==> config.mk <==
export PLATFORM = ihp-sg13g2
export DESIGN_NAME = alu_arbiter_flat
export DESIGN_NICKNAME = d
export VERILOG_FILES = /design/src/rtl/alu_arbiter_if.sv /design/src/rtl/alu_arbiter.sv /design/src/flat_wrapper.sv
export SDC_FILE = /design/constraint.sdc
export NUM_CORES = 1
export LEC_CHECK = 0
export BUFFER_PORTS_ARGS = -buffer_cell sg13g2_buf_2
export CAP_MARGIN = 20
export CORE_MARGIN = 30
export CORE_UTILIZATION = 43
export CTS_CLUSTER_SIZE = 4
export DETAILED_ROUTE_END_ITERATION = 16
export PLACE_DENSITY = 0.86
export SLEW_MARGIN = 20
export SYNTH_ARGS = -nofsm -noshare
export SYNTH_HDL_FRONTEND = slang
export SYNTH_SLANG_ARGS = --single-unit
==> constraint.sdc <==
create_clock -name clk -period 1 [get_ports clk]
set_input_delay 0.05 -clock clk [delete_from_list [all_inputs] [get_ports clk]]
set_output_delay 0.05 -clock clk [all_outputs]
set_load 0.1 [all_outputs]
==> src/rtl/alu_arbiter_if.sv <==
`default_nettype none
// ============================================================================
//  Module      : alu_arbiter_if
//  Description : Bundle of the two requester channels, the ALU port pair and
//                the shared response channel served by alu_arbiter.
//                slave  modport - arbiter side (takes requests, drives ALU and
//                                 response).
//                master modport - environment side (requesters, ALU, consumer).
//  Ports       : req0_* / req1_*   valid/ready request with A, B (32b), op (4b)
//                alu_a/b/op, alu_c  registered ALU operands out, result in
//                resp_*             valid/ready response with id, data, err
//  Revision    : 1.0 - initial release
// ============================================================================
interface alu_arbiter_if;
  logic        req0_valid;
  logic        req0_ready;
  logic [31:0] req0_a;
  logic [31:0] req0_b;
  logic [3:0]  req0_op;

  logic        req1_valid;
  logic        req1_ready;
  logic [31:0] req1_a;
  logic [31:0] req1_b;
  logic [3:0]  req1_op;

  logic [31:0] alu_a;
  logic [31:0] alu_b;
  logic [3:0]  alu_op;
  logic [31:0] alu_c;

  logic        resp_valid;
  logic        resp_ready;
  logic        resp_id;
  logic [31:0] resp_data;
  logic        resp_err;

  modport slave (
    input  req0_valid, req0_a, req0_b, req0_op,
    output req0_ready,
    input  req1_valid, req1_a, req1_b, req1_op,
    output req1_ready,
    output alu_a, alu_b, alu_op,
    input  alu_c,
    output resp_valid, resp_id, resp_data, resp_err,
    input  resp_ready
  );

  modport master (
    output req0_valid, req0_a, req0_b, req0_op,
    input  req0_ready,
    output req1_valid, req1_a, req1_b, req1_op,
    input  req1_ready,
    input  alu_a, alu_b, alu_op,
    output alu_c,
    input  resp_valid, resp_id, resp_data, resp_err,
    output resp_ready
  );
endinterface
`default_nettype wire

==> src/rtl/alu_arbiter.sv <==
`default_nettype none
// ============================================================================
//  Module      : alu_arbiter
//  Description : Round-robin sharing of one external 32-bit combinational ALU
//                between two valid/ready requesters. An accepted request is
//                latched into the ALU operand registers, evaluated for one
//                cycle, and returned on a single response channel tagged with
//                the requester id. One transaction in flight at a time.
//  Ports       : clk    - rising-edge clock
//                reset  - asynchronous active-low reset
//                bus    - alu_arbiter_if.slave (requests, ALU port, response)
//  Parameters  : RR_INIT - requester favoured after reset
//  Revision    : 1.0 - initial release
// ============================================================================
module alu_arbiter #(
  parameter bit RR_INIT = 1'b0
) (
  input  logic          clk,
  input  logic          reset,
  alu_arbiter_if.slave  bus
);

  // ALUOp encodings understood by the ALU
  localparam logic [3:0] OP_AND  = 4'h0;
  localparam logic [3:0] OP_OR   = 4'h1;
  localparam logic [3:0] OP_ADD  = 4'h2;
  localparam logic [3:0] OP_SLL  = 4'h3;
  localparam logic [3:0] OP_SUB  = 4'h6;
  localparam logic [3:0] OP_SLT  = 4'h7;
  localparam logic [3:0] OP_SLTU = 4'h8;

  typedef enum logic [1:0] {
    ST_IDLE = 2'd0,
    ST_EXEC = 2'd1,
    ST_RESP = 2'd2
  } state_t;

  state_t      state_q, state_d;
  logic        prio_q, prio_d;
  logic [31:0] alu_a_q, alu_a_d;
  logic [31:0] alu_b_q, alu_b_d;
  logic [3:0]  alu_op_q, alu_op_d;
  logic        id_q, id_d;
  logic        err_q, err_d;
  logic [31:0] resp_data_q, resp_data_d;
  logic        resp_err_q, resp_err_d;
  logic        resp_valid_q, resp_valid_d;

  logic        grant_id;
  logic        accept;
  logic [31:0] sel_a;
  logic [31:0] sel_b;
  logic [3:0]  sel_op;

  function automatic logic op_is_legal(input logic [3:0] op);
    case (op)
      OP_AND, OP_OR, OP_ADD, OP_SUB, OP_SLT, OP_SLL, OP_SLTU: op_is_legal = 1'b1;
      default:                                                op_is_legal = 1'b0;
    endcase
  endfunction

  // Arbitration: a tie goes to prio_q, otherwise the only valid requester wins.
  always_comb begin
    if (bus.req0_valid && bus.req1_valid) begin
      grant_id = prio_q;
    end else begin
      grant_id = bus.req1_valid;
    end
  end

  // Gating with reset keeps both readys low while reset is held, even though
  // the state register already reads IDLE.
  assign accept = reset && (state_q == ST_IDLE) && (bus.req0_valid || bus.req1_valid);

  assign bus.req0_ready = accept && !grant_id;
  assign bus.req1_ready = accept &&  grant_id;

  assign sel_a  = grant_id ? bus.req1_a  : bus.req0_a;
  assign sel_b  = grant_id ? bus.req1_b  : bus.req0_b;
  assign sel_op = grant_id ? bus.req1_op : bus.req0_op;

  always_comb begin
    state_d      = state_q;
    prio_d       = prio_q;
    alu_a_d      = alu_a_q;
    alu_b_d      = alu_b_q;
    alu_op_d     = alu_op_q;
    id_d         = id_q;
    err_d        = err_q;
    resp_data_d  = resp_data_q;
    resp_err_d   = resp_err_q;
    resp_valid_d = resp_valid_q;

    case (state_q)
      ST_IDLE: begin
        if (accept) begin
          // Operand registers only move here, so the ALU sees stable inputs
          // for the whole EXEC/RESP window.
          alu_a_d  = sel_a;
          alu_b_d  = sel_b;
          alu_op_d = sel_op;
          id_d     = grant_id;
          err_d    = !op_is_legal(sel_op);
          state_d  = ST_EXEC;
        end
      end
      ST_EXEC: begin
        // alu_c is undefined for illegal ops; never forward it in that case.
        resp_data_d  = err_q ? 32'd0 : bus.alu_c;
        resp_err_d   = err_q;
        resp_valid_d = 1'b1;
        state_d      = ST_RESP;
      end
      ST_RESP: begin
        if (bus.resp_ready) begin
          resp_valid_d = 1'b0;
          prio_d       = ~id_q;
          state_d      = ST_IDLE;
        end
      end
      default: begin
        state_d = ST_IDLE;
      end
    endcase
  end

  always_ff @(posedge clk or negedge reset) begin
    if (!reset) begin
      state_q      <= ST_IDLE;
      prio_q       <= RR_INIT;
      alu_a_q      <= 32'd0;
      alu_b_q      <= 32'd0;
      alu_op_q     <= 4'd0;
      id_q         <= 1'b0;
      err_q        <= 1'b0;
      resp_data_q  <= 32'd0;
      resp_err_q   <= 1'b0;
      resp_valid_q <= 1'b0;
    end else begin
      state_q      <= state_d;
      prio_q       <= prio_d;
      alu_a_q      <= alu_a_d;
      alu_b_q      <= alu_b_d;
      alu_op_q     <= alu_op_d;
      id_q         <= id_d;
      err_q        <= err_d;
      resp_data_q  <= resp_data_d;
      resp_err_q   <= resp_err_d;
      resp_valid_q <= resp_valid_d;
    end
  end

  assign bus.alu_a      = alu_a_q;
  assign bus.alu_b      = alu_b_q;
  assign bus.alu_op     = alu_op_q;
  assign bus.resp_valid = resp_valid_q;
  assign bus.resp_id    = id_q;
  assign bus.resp_data  = resp_data_q;
  assign bus.resp_err   = resp_err_q;

endmodule
`default_nettype wire

==> src/flat_wrapper.sv <==
// flat-port wrapper written by rule: the top's interface ports become plain ports
module alu_arbiter_flat 
#(
  parameter bit RR_INIT = 1'b0
)
  (clk, reset, bus_req0_valid, bus_req0_a, bus_req0_b, bus_req0_op, bus_req0_ready, bus_req1_valid, bus_req1_a, bus_req1_b, bus_req1_op, bus_req1_ready, bus_alu_a, bus_alu_b, bus_alu_op, bus_alu_c, bus_resp_valid, bus_resp_id, bus_resp_data, bus_resp_err, bus_resp_ready);
  alu_arbiter_if bus_i ();
  input  logic clk;
  input  logic reset;
  input wire logic [$bits(bus_i.req0_valid)-1:0] bus_req0_valid;
  input wire logic [$bits(bus_i.req0_a)-1:0] bus_req0_a;
  input wire logic [$bits(bus_i.req0_b)-1:0] bus_req0_b;
  input wire logic [$bits(bus_i.req0_op)-1:0] bus_req0_op;
  output wire logic [$bits(bus_i.req0_ready)-1:0] bus_req0_ready;
  input wire logic [$bits(bus_i.req1_valid)-1:0] bus_req1_valid;
  input wire logic [$bits(bus_i.req1_a)-1:0] bus_req1_a;
  input wire logic [$bits(bus_i.req1_b)-1:0] bus_req1_b;
  input wire logic [$bits(bus_i.req1_op)-1:0] bus_req1_op;
  output wire logic [$bits(bus_i.req1_ready)-1:0] bus_req1_ready;
  output wire logic [$bits(bus_i.alu_a)-1:0] bus_alu_a;
  output wire logic [$bits(bus_i.alu_b)-1:0] bus_alu_b;
  output wire logic [$bits(bus_i.alu_op)-1:0] bus_alu_op;
  input wire logic [$bits(bus_i.alu_c)-1:0] bus_alu_c;
  output wire logic [$bits(bus_i.resp_valid)-1:0] bus_resp_valid;
  output wire logic [$bits(bus_i.resp_id)-1:0] bus_resp_id;
  output wire logic [$bits(bus_i.resp_data)-1:0] bus_resp_data;
  output wire logic [$bits(bus_i.resp_err)-1:0] bus_resp_err;
  input wire logic [$bits(bus_i.resp_ready)-1:0] bus_resp_ready;
  assign bus_i.req0_valid = bus_req0_valid;
  assign bus_i.req0_a = bus_req0_a;
  assign bus_i.req0_b = bus_req0_b;
  assign bus_i.req0_op = bus_req0_op;
  assign bus_req0_ready = bus_i.req0_ready;
  assign bus_i.req1_valid = bus_req1_valid;
  assign bus_i.req1_a = bus_req1_a;
  assign bus_i.req1_b = bus_req1_b;
  assign bus_i.req1_op = bus_req1_op;
  assign bus_req1_ready = bus_i.req1_ready;
  assign bus_alu_a = bus_i.alu_a;
  assign bus_alu_b = bus_i.alu_b;
  assign bus_alu_op = bus_i.alu_op;
  assign bus_i.alu_c = bus_alu_c;
  assign bus_resp_valid = bus_i.resp_valid;
  assign bus_resp_id = bus_i.resp_id;
  assign bus_resp_data = bus_i.resp_data;
  assign bus_resp_err = bus_i.resp_err;
  assign bus_i.resp_ready = bus_resp_ready;
  alu_arbiter #(.RR_INIT(RR_INIT)) u_core (.clk(clk), .reset(reset), .bus(bus_i));
endmodule
==> metrics.md, run 1 <==
| Metric | Value |
|---|---|
| Status | finished, violations left |
| Failing checks | fanout limit, setup timing |
| Tcrit/Tclk final | 123.1% |
| Vias per cell | 5.596 |
| Tmin final | 1.231 ns |
| Post-Synthesis Net Count | 567 |
| Post-synth top area share | 57.17% |
| Clock sinks | 107 |
| Core ar. | 20,890 um2 |
| CTS root buffer | buf_8 |
| Final Util | 68.62% |
| Mux cell area share after synthesis | 27.31% |
| Final antenna diode count | 0 |
| Pwr/cell area | 1803 nW/um2 |
| Final instance area | 14,340 um2 |
| YS warnings | 1 |
| CP cell instances | o21ai_1, buf_8, buf_16, buf_16, buf_16, buf_8, nor2_2, buf_16 |
| Initial Util | 43.89% |
| Share of cells above drive strength 1 | 44.17% |
| CTS tree | built |
| Max-fanout violation count | 1 |
| Tapcells | 0 |
| Clk slew on worst S/H paths | 0.03 ns |
| Max_cap viols | 0 |
| Sw frac | 43.19% |
| FMAX | 812.4 MHz |
| First-pass GRT wire length | 40,200 um |
| Tightest Pin Transition | 0.2362 ns |
| Hold Crit Class | in2reg |
| Clock buffer depth | 2 |
| Critical Path Start Type | register |
| Clk_skew | 0.005654 ns |
| Total track usage | 8.814% |
| Yosys top cell by area | dfrbpq_1 |
| Worst skew pair latency | 0.29 ns |
| Final setup viols | 72 |
| Post-synthesis xor/xnor area fraction | 0% |
| Net Sw Power | 0.01117 W |
| Worst-case hold slack | 0.03377 ns |
| CP dominant cell by count | buf_16 |
| Initial antenna violation count | 0 |
| Register area | 5245 um2 |
| Number of distinct library cells after synthesis | 18 |
| Area grow syn2layout | 56.36% |
| Top cells by area, synth | dfrbpq_1, mux2_1, o21ai_1 |
| Avg Cell Area, Syn | 23.27 um2 |
| Post-DP HPWL | 23,120 um |
| Critical-path top delay cell | dfrbpq_1 |
| Die area | 42,440 um2 |
| Maximum vdd drop | 23.94 mV |
| WP data arrival | 1.18 ns |
| CTS Buf Count | 17 |
| Fillers | 879 |
| GRT Residual Overflow | 0 |
| Cells after synthesis | 394 |
| Pin count of the biggest net entering global routing | 17 |
| Worst Setup Path Type | reg2out |
| Comb pwr share | 48.9% |
| Leakage power | 569.9 nW |
| TNS Setup | -7.489 ns |
| Drt first pass iters | 4 |
| GP Congestion | 0.6288 |
| Die Ht | 206.0 um |
| Die Wd | 206.0 um |
| Simple-gate share of the synthesized area | 6.729% |
| Max stage delay on crit path | 0.19 ns |
| Final hold vios | 0 |
| Sequential share of power | 36.4% |
| Post-DR wirelength/cell | 36.66 um |
| Seq/Total Area, Yosys | 57.17% |
| CP required | 0.95 ns |
| RSZ-0062 raised after global routing | yes |
| #FFs+latches synth | 107 |
| Reg2Reg Depth | 9 |
| I/O Buffers | 277 |
| Cell Area, Placed | 12,310 um2 |
| Hold path cells | 3 |
| # nets final | 957 |
| CP Capture Type | output pin |
| Multi-input logic area | 3534 um2 |
| Cell Area, Synth | 9168 um2 |
| Initial DRC count | 204 |
| Post-route antenna net violation count | 0 |
| Via count | 4,460 |
| Compound-cell area share of the yosys netlist | 4.294% |
| Main combinational cell family by area after synthesis | multiplexers |
| H-tree Lvls | 4 |
| Number of global-route vias before repair | 4,790 |
| Std-Cell Rows | 38 |
| Relative slew slack | 90.58% |
| Cell internal pwr | 0.01468 W |
| Drt total wl | 29,220 um |
| Clock power share | 14.7% |
| Final worst slack | -0.2308 ns |
| DR DRC count | 0 |
| Pins Over Slew Limit | 0 |
| Worst-path fanout max | 2 |
| I/O pins | 278 |
==> cells in the mapped netlist, drive strengths merged <==
cell type / instances
nand3: 1
inv: 5
nor2: 3
nand2b: 34
nand3b: 1
o21ai: 39
buf: 26
dfrbpq: 107
mux2: 138
nand2: 34
and2: 1
a21o: 1
or2: 1
a21oi: 3
==> worst max-delay path: cells and delay by family, from the launching register on <==
kind / cells / cell delay (ns)
compound gates: 1 / 0.09
buf+inv: 6 / 0.50
flops: 1 / 0.19
simple gates: 1 / 0.11
==> layout make-up <==
type                            count  share of cell area (%)
Clock inverter                      5                  0.1898
Multi-Input combinational cell    256                   24.66
Inverter                            5                  0.2278
Sequential cell                   107                   36.59
Clock buffer                       27                   5.733
Timing Repair Buffer              397                   32.60
==> placed cells by master, fill, tap and decap left out <==
master,synthesis,final
buf_2,5,289
mux2_1,138,138
dfrbpq_1,107,105
buf_1,6,47
o21ai_1,39,39
nand2_1,34,34
nand2b_1,34,33
dlygate4sd3_1,0,33
buf_16,0,32
buf_8,8,23
inv_1,4,9
nor2_2,0,2
a21oi_1,3,2
dfrbpq_2,0,2
or2_1,1,1
nand3_1,1,1
inv_4,1,1
and2_2,0,1
nand2b_2,0,1
nand3b_1,1,1
nor2_1,3,1
a21oi_2,0,1
a21o_1,1,1
==> kinds of logic after synthesis <==
| family | Yosys count |
|---|---|
| DFF | 107 |
| and+or+nand+nor | 75 |
| AOI/OAI and AO/OA | 43 |
| buffers and inverters | 31 |
| muxes | 138 |
==> path summary, 6_finish.rpt <==
kind	to	slack [ns]	startpoint
hold reg to reg	u_core.bus.resp_data[6]$_DFFE_PN0P_	0.29	u_core.bus.resp_data[6]$_DFFE_PN0P_
setup / recovery	bus_req1_ready	-0.23	u_core.prio_q$_DFFE_PN0P_
min in group asynchronous	u_core.bus.resp_data[15]$_DFFE_PN0P_	0.16	reset
setup reg to reg	u_core.bus.alu_b[0]$_DFFE_PN0P_	-0.23	u_core.prio_q$_DFFE_PN0P_
max in group asynchronous	u_core.bus.alu_b[26]$_DFFE_PN0P_	0.30	reset
hold / removal	u_core.bus.alu_b[11]$_DFFE_PN0P_	0.03	bus_req0_b[11]
==> state kept, by name, summed over array words and instances (netlist names) <==
name / flops
u_core.bus.resp_err: 1
u_core.bus.alu_op: 4
u_core.bus.alu_b: 32
u_core.err_q: 1
u_core.bus.resp_id: 1
u_core.prio_q: 1
u_core.state_q: 2
u_core.bus.resp_data: 32
u_core.bus.resp_valid: 1
u_core.bus.alu_a: 32
==> power groups by stage <==
stage	clock [W]	combinational, W	sequential (W)
after global placement	0	0.0120	0.00935
after detailed placement	0	0.0121	0.00941
after CTS	0.00384	0.0124	0.00940
after global routing	0.00401	0.0131	0.00956
final	0.00380	0.0126	0.00941
after floorplan	0	0.00227	0.0162
==> layer usage <==
| metal | part of all wire, % | vias up | routed length (um) | track usage [%] |
|---|---|---|---|---|
| Metal1 | - | 2256 | - | - |
| Metal2 | 53 | 2115 | 15510 | 21.45 |
| Metal3 | 45 | 89 | 13170 | 14.36 |
| Metal4 | 1.8 | 0 | 536 | 0.1865 |
| Metal5 | 0 | - | 0 | 0 |
==> stage by stage <==
| step | std cells | power [W] | worst slack (ns) |
|---|---|---|---|
| after floorplan | 394 | 0.01849 | -0.06888 |
| after global placement | 717 | 0.02132 | -0.005983 |
| after detailed placement | 719 | 0.02155 | -0.2555 |
| after CTS | 794 | 0.02566 | -0.2323 |
| after global routing | 797 | 0.02664 | -0.3047 |
| final | 797 | 0.02585 | -0.2308 |
==> what timing repair did <==
action	CTS	global route
endpoints found under the setup margin	27	93
setup buffers	10	5
hold buffers	33	0
endpoints found under the hold margin	33	0
gates resized for setup	22	27
pin swaps	3	2
(Power assumes the default switching activity.)
==> run 2: changes to the inputs <==
--- a/config.mk
+++ b/config.mk
@@ -7,8 +7,10 @@
 export LEC_CHECK = 0
 export BUFFER_PORTS_ARGS = -buffer_cell sg13g2_buf_2
 export CAP_MARGIN = 20
+export CELL_PAD_IN_SITES_DETAIL_PLACEMENT = 0
+export CELL_PAD_IN_SITES_GLOBAL_PLACEMENT = 1
 export CORE_MARGIN = 30
-export CORE_UTILIZATION = 43
+export CORE_UTILIZATION = 34
 export CTS_CLUSTER_SIZE = 4
 export DETAILED_ROUTE_END_ITERATION = 16
 export PLACE_DENSITY = 0.86
==> metrics.md, run 2 (synthesis results as in run 1) <==
| Metric | Value |
|---|---|
| Vias per cell | 5.398 |
| WP data arrival | 1.36 ns |
| Share of cells above drive strength 1 | 43.52% |
| Top Family by Delay on Critical Path | buffers and inverters |
| Drt first pass iters | 4 |
| Tmin final | 1.177 ns |
| Leakage power | 917.7 nW |
| Critical Path Start Type | register |
| Max stage delay on crit path | 0.18 ns |
| Die area | 50,270 um2 |
| Status | finished, violations left |
| Std-Cell Rows | 43 |
| CP cell instances | o21ai_1, buf_8, buf_1, buf_8, buf_16, buf_16, mux2_1, mux2_1 |
| Max-fanout violation count | 1 |
| Highest routed layer | Metal4 |
| CTS Buf Count | 17 |
| Final antenna diode count | 0 |
| Final setup viols | 71 |
| Number of global-route vias before repair | 4,594 |
| Reg2Reg Depth | 8 |
| Metal2 Wirelength | 16,390 um |
| DR WL Metal3 | 11,290 um |
| Worst Setup Path Type | reg2reg |
| Placed Instances | 721 |
| Finished Layout Cells | 802 |
| Area grow syn2layout | 55.39% |
| Via count | 4,329 |
| Tcrit/Tclk final | 117.7% |
| Worst skew pair latency | 0.30 ns |
| Initial DRC count | 197 |
| Hold path cells | 3 |
| Final worst slack | -0.1771 ns |
| Tapcells | 0 |
| Pins Over Slew Limit | 0 |
| Commonest cells after routing, fill and taps aside | buf_2, mux2_1, dfrbpq_1 |
| Clk slew on worst S/H paths | 0.03 ns |
| Die Ht | 224.2 um |
| CP required | 1.18 ns |
| Post-route antenna net violation count | 0 |
| Die Wd | 224.2 um |
| Core ar. | 26,600 um2 |
| Worst-case hold slack | 0.02903 ns |
| Relative slew slack | 90.54% |
| Pwr/cell area | 1799 nW/um2 |
| CP Capture Type | register |
| Commonest non-fill, non-tap cell in the layout | buf_2 |
| Clock buffer depth | 2 |
| # nets final | 962 |
| Fillers | 1,408 |
| Failing checks | fanout limit, setup timing |
| Post-DR wirelength/cell | 35.23 um |
| Drt total wl | 28,260 um |
| Worst path depth | 8 |
| I/O pins | 278 |
| FMAX | 849.6 MHz |
| CTS root buffer | buf_8 |
| CTS tree | built |
| GRT Residual Overflow | 0 |
| Critical-path top delay cell | dfrbpq_1 |
| H-tree Lvls | 4 |
| Hold Crit Class | in2reg |
| Max_cap viols | 0 |
| Post-DP HPWL | 23,030 um |
| Worst-path fanout max | 8 |
| Total power | 0.02562 W |
| Total track usage | 7.219% |
| Initial antenna violation count | 0 |
| Metal4 WL post-DR | 570 um |
| Pin count of the biggest net entering global routing | 17 |
| DR DRC count | 0 |
| First-pass GRT wire length | 39,010 um |
| Tightest Pin Transition | 0.2372 ns |
| Clock sinks | 107 |
| RSZ-0062 raised after global routing | yes |
| Final hold vios | 0 |
| Maximum vdd drop | 13.09 mV |
| WP buf/inv | 5 |
| I/O Buffers | 277 |
| Clk_skew | 0.003279 ns |
| Initial Util | 34.46% |
| GP Congestion | 0.5932 |
==> run 2: cell types whose count changed in the layout (fill, tap and decap cells not counted) <==
cell / delta
buf_1: +6
buf_16: -1
buf_2: +2
buf_4: +5
buf_8: -8
dlygate4sd3_1: +1
nand2b_1: +1
nand2b_2: -1
==> run 2: final timing paths <==
check                                                     startpoint                                    to  slack [ns]
worst max register to register             u_core.prio_q$_DFFE_PN0P_       u_core.bus.alu_b[1]$_DFFE_PN0P_       -0.18
worst max-delay path                       u_core.prio_q$_DFFE_PN0P_       u_core.bus.alu_b[1]$_DFFE_PN0P_       -0.18
worst min-delay path                                  bus_req0_a[24]      u_core.bus.alu_a[24]$_DFFE_PN0P_        0.03
max in group asynchronous                                      reset      u_core.bus.alu_b[22]$_DFFE_PN0P_        0.40
min in group asynchronous                                      reset      u_core.bus.alu_b[16]$_DFFE_PN0P_        0.04
worst min register to register  u_core.bus.resp_data[22]$_DFFE_PN0P_  u_core.bus.resp_data[22]$_DFFE_PN0P_        0.29
==> run 2: stage by stage <==
stage	setup TNS, ns	worst slack [ns]	util, %	instance area [um2]
final	-7.721	-0.1771	53.55	14250
after global routing	-12.27	-0.2497	53.55	14250
after CTS	-10.14	-0.1931	52.20	13890
after detailed placement	-7.390	-0.1898	46.25	12310
after global placement	-6.396	-0.1447	46.17	12280
after floorplan	-0.06888	-0.06888	-	9181
==> run 2: what timing repair did <==
action,CTS,global route
hold endpoints to repair,35,1
pin swaps,1,3
gates resized for setup,18,33
cloned,0,0
hold buffers,33,1
endpoints found under the setup margin,75,90
setup buffers,10,8
==> run 2: power breakdown <==
part	internal, W	total, W	switching, W
registers	0.00865	0.00938	0.000738
clock network	0.00252	0.00379	0.00127
logic	0.00342	0.0125	0.00903
total	0.0146	0.0256	0.0110
==> run 2: worst reg2reg max path, delay by kind of cell (launching register included) <==
kind / cells / stage delay, ns
buffers and inverters: 5 / 0.45
DFF: 1 / 0.18
muxes: 2 / 0.26
AOI/OAI and AO/OA: 1 / 0.16
==> run 2: metal layers <==
layer / global-route usage, % / vias up
Metal1: - / 2261
Metal2: 19.45 / 2005
Metal3: 10.30 / 63
Metal4: 0.1452 / 0
Metal5: 0 / -
==> run 2: final cells by class <==
class	count	area (um2)	share of cell area, %
sequential	107	5245	36.82
timing repair buffer	402	4590	32.22
multi-input combinational	256	3529	24.77
clock buffer	27	821.9	5.769
inverter	5	32.66	0.2292
clock inverter	5	27.22	0.1910
==> run 3: changes to the inputs <==
--- a/config.mk
+++ b/config.mk
@@ -14,6 +14,7 @@
 export CTS_CLUSTER_SIZE = 4
 export DETAILED_ROUTE_END_ITERATION = 16
 export PLACE_DENSITY = 0.86
+export SKIP_CTS_REPAIR_TIMING = 1
 export SLEW_MARGIN = 20
 export SYNTH_ARGS = -nofsm -noshare
 export SYNTH_HDL_FRONTEND = slang
==> metrics.md, run 3 (synthesis results as in run 1) <==
| Metric | Value |
|---|---|
| Failing checks | fanout limit, setup timing |
| H-tree Lvls | 4 |
| # nets final | 955 |
| Clk slew on worst S/H paths | 0.03 ns |
| Relative slew slack | 90.53% |
| Multi-input logic area | 3529 um2 |
| Placed Instances | 721 |
| Die Ht | 224.2 um |
| CTS tree | built |
| Tightest Pin Transition | 0.2375 ns |
| CP required | 1.18 ns |
| Final hold vios | 0 |
| CTS root buffer | buf_8 |
| Number of global-route vias before repair | 4,432 |
| Register area | 5245 um2 |
| CP dominant cell by count | buf_16 |
| Tapcells | 0 |
| Critical-path top delay cell | dfrbpq_1 |
| Hold Crit Class | in2reg |
| Critical Path Start Type | register |
| Share of cells above drive strength 1 | 43.27% |
| Top Family by Delay on Critical Path | buffers and inverters |
| Via count | 4,339 |
| Pins Over Slew Limit | 0 |
| Post-route antenna net violation count | 0 |
| Core ar. | 26,600 um2 |
| WP buf/inv | 5 |
| Finished Layout Cells | 795 |
| Clk_skew | 0.002555 ns |
| CTS Buf Count | 17 |
| WP data arrival | 1.35 ns |
| Initial DRC count | 191 |
| I/O pins | 278 |
| Worst skew pair latency | 0.30 ns |
| DR WL Metal3 | 11,350 um |
| Pre-CTS setup slack | -0.1898 ns |
| Tmin final | 1.169 ns |
| GRT Residual Overflow | 0 |
| RSZ-0062 raised after global routing | yes |
| Total track usage | 6.977% |
| Max-fanout violation count | 1 |
| Cell Area, Placed | 12,310 um2 |
| GP Congestion | 0.5932 |
| DR DRC count | 0 |
| Metal2 Wirelength | 16,070 um |
| Final setup viols | 71 |
| Fillers | 1,404 |
| Drt total wl | 28,150 um |
| Commonest non-fill, non-tap cell in the layout | buf_2 |
| CP Capture Type | register |
| Metal4 WL post-DR | 724 um |
| Initial Util | 34.46% |
| I/O Buffers | 277 |
| Tcrit/Tclk final | 116.9% |
| Drt first pass iters | 4 |
| Maximum vdd drop | 12.65 mV |
| Post-DP HPWL | 23,030 um |
| Total power | 0.02555 W |
| FMAX | 855.3 MHz |
| Initial antenna violation count | 0 |
| CP cell instances | o21ai_1, buf_8, buf_2, buf_16, buf_16, buf_16, mux2_1, mux2_1 |
| Final antenna diode count | 0 |
| Vias per cell | 5.458 |
| Worst-path fanout max | 8 |
| Die area | 50,270 um2 |
| Area grow syn2layout | 54.05% |
| Pin count of the biggest net entering global routing | 17 |
| Worst Setup Path Type | reg2reg |
| Std-Cell Rows | 43 |
| Clock sinks | 107 |
| Max stage delay on crit path | 0.18 ns |
| First-pass GRT wire length | 37,540 um |
| Pwr/cell area | 1809 nW/um2 |
| Post-DR wirelength/cell | 35.41 um |
| Status | finished, violations left |
| Die Wd | 224.2 um |
| Final instance area | 14,120 um2 |
| Final worst slack | -0.1692 ns |
| Commonest cells after routing, fill and taps aside | buf_2, mux2_1, dfrbpq_1 |
| Worst-case hold slack | 0.02818 ns |
| Clock buffer depth | 2 |
| Leakage power | 924.4 nW |
| Max_cap viols | 0 |
## run 3: power by group
part | internal (W) | switching, W
Combinational | 0.00336 | 0.00902
Sequential | 0.00865 | 0.000736
Clock | 0.00252 | 0.00126
Total | 0.0145 | 0.0110
## run 3: through the flow
stage	util [%]	setup TNS, ns
5_1_grt	53.09	-11.84
4_1_cts	49.44	-8.827
3_3_place_gp	46.17	-6.396
6_report	53.09	-6.603
2_1_floorplan	-	-0.06888
3_5_place_dp	46.25	-7.390
## run 3: worst paths after layout
path | from | endpoint | slack (ns) | cells after the start
hold / removal | bus_req0_a[24] | u_core.bus.alu_a[24]$_DFFE_PN0P_ | 0.03 | 3
setup reg to reg | u_core.prio_q$_DFFE_PN0P_ | u_core.bus.alu_b[1]$_DFFE_PN0P_ | -0.17 | 8
setup / recovery | u_core.prio_q$_DFFE_PN0P_ | u_core.bus.alu_b[1]$_DFFE_PN0P_ | -0.17 | 8
min in group asynchronous | reset | u_core.bus.alu_b[16]$_DFFE_PN0P_ | 0.04 | 2
hold reg to reg | u_core.bus.resp_data[8]$_DFFE_PN0P_ | u_core.bus.resp_data[8]$_DFFE_PN0P_ | 0.29 | 2
max in group asynchronous | reset | u_core.bus.alu_op[0]$_DFFE_PN0P_ | 0.37 | 5
## run 3: cell type report
cell class                      instances  share of cell area (%)
Multi-Input combinational cell        256                   24.99
Timing Repair Buffer                  395                   31.63
Clock buffer                           27                   5.820
Sequential cell                       107                   37.14
Clock inverter                          5                  0.1927
Inverter                                5                  0.2312
## run 3: metal layers
metal	share of wire [%]	GRT usage, %
Metal5	0	0
Metal3	40	10.22
Metal2	57	18.45
Metal4	2.6	0.1452
## run 3: worst min-delay path: cells and delay by family
kind,cells,cell delay (ns)
buffers and inverters,1,0.05
muxes,2,0.16
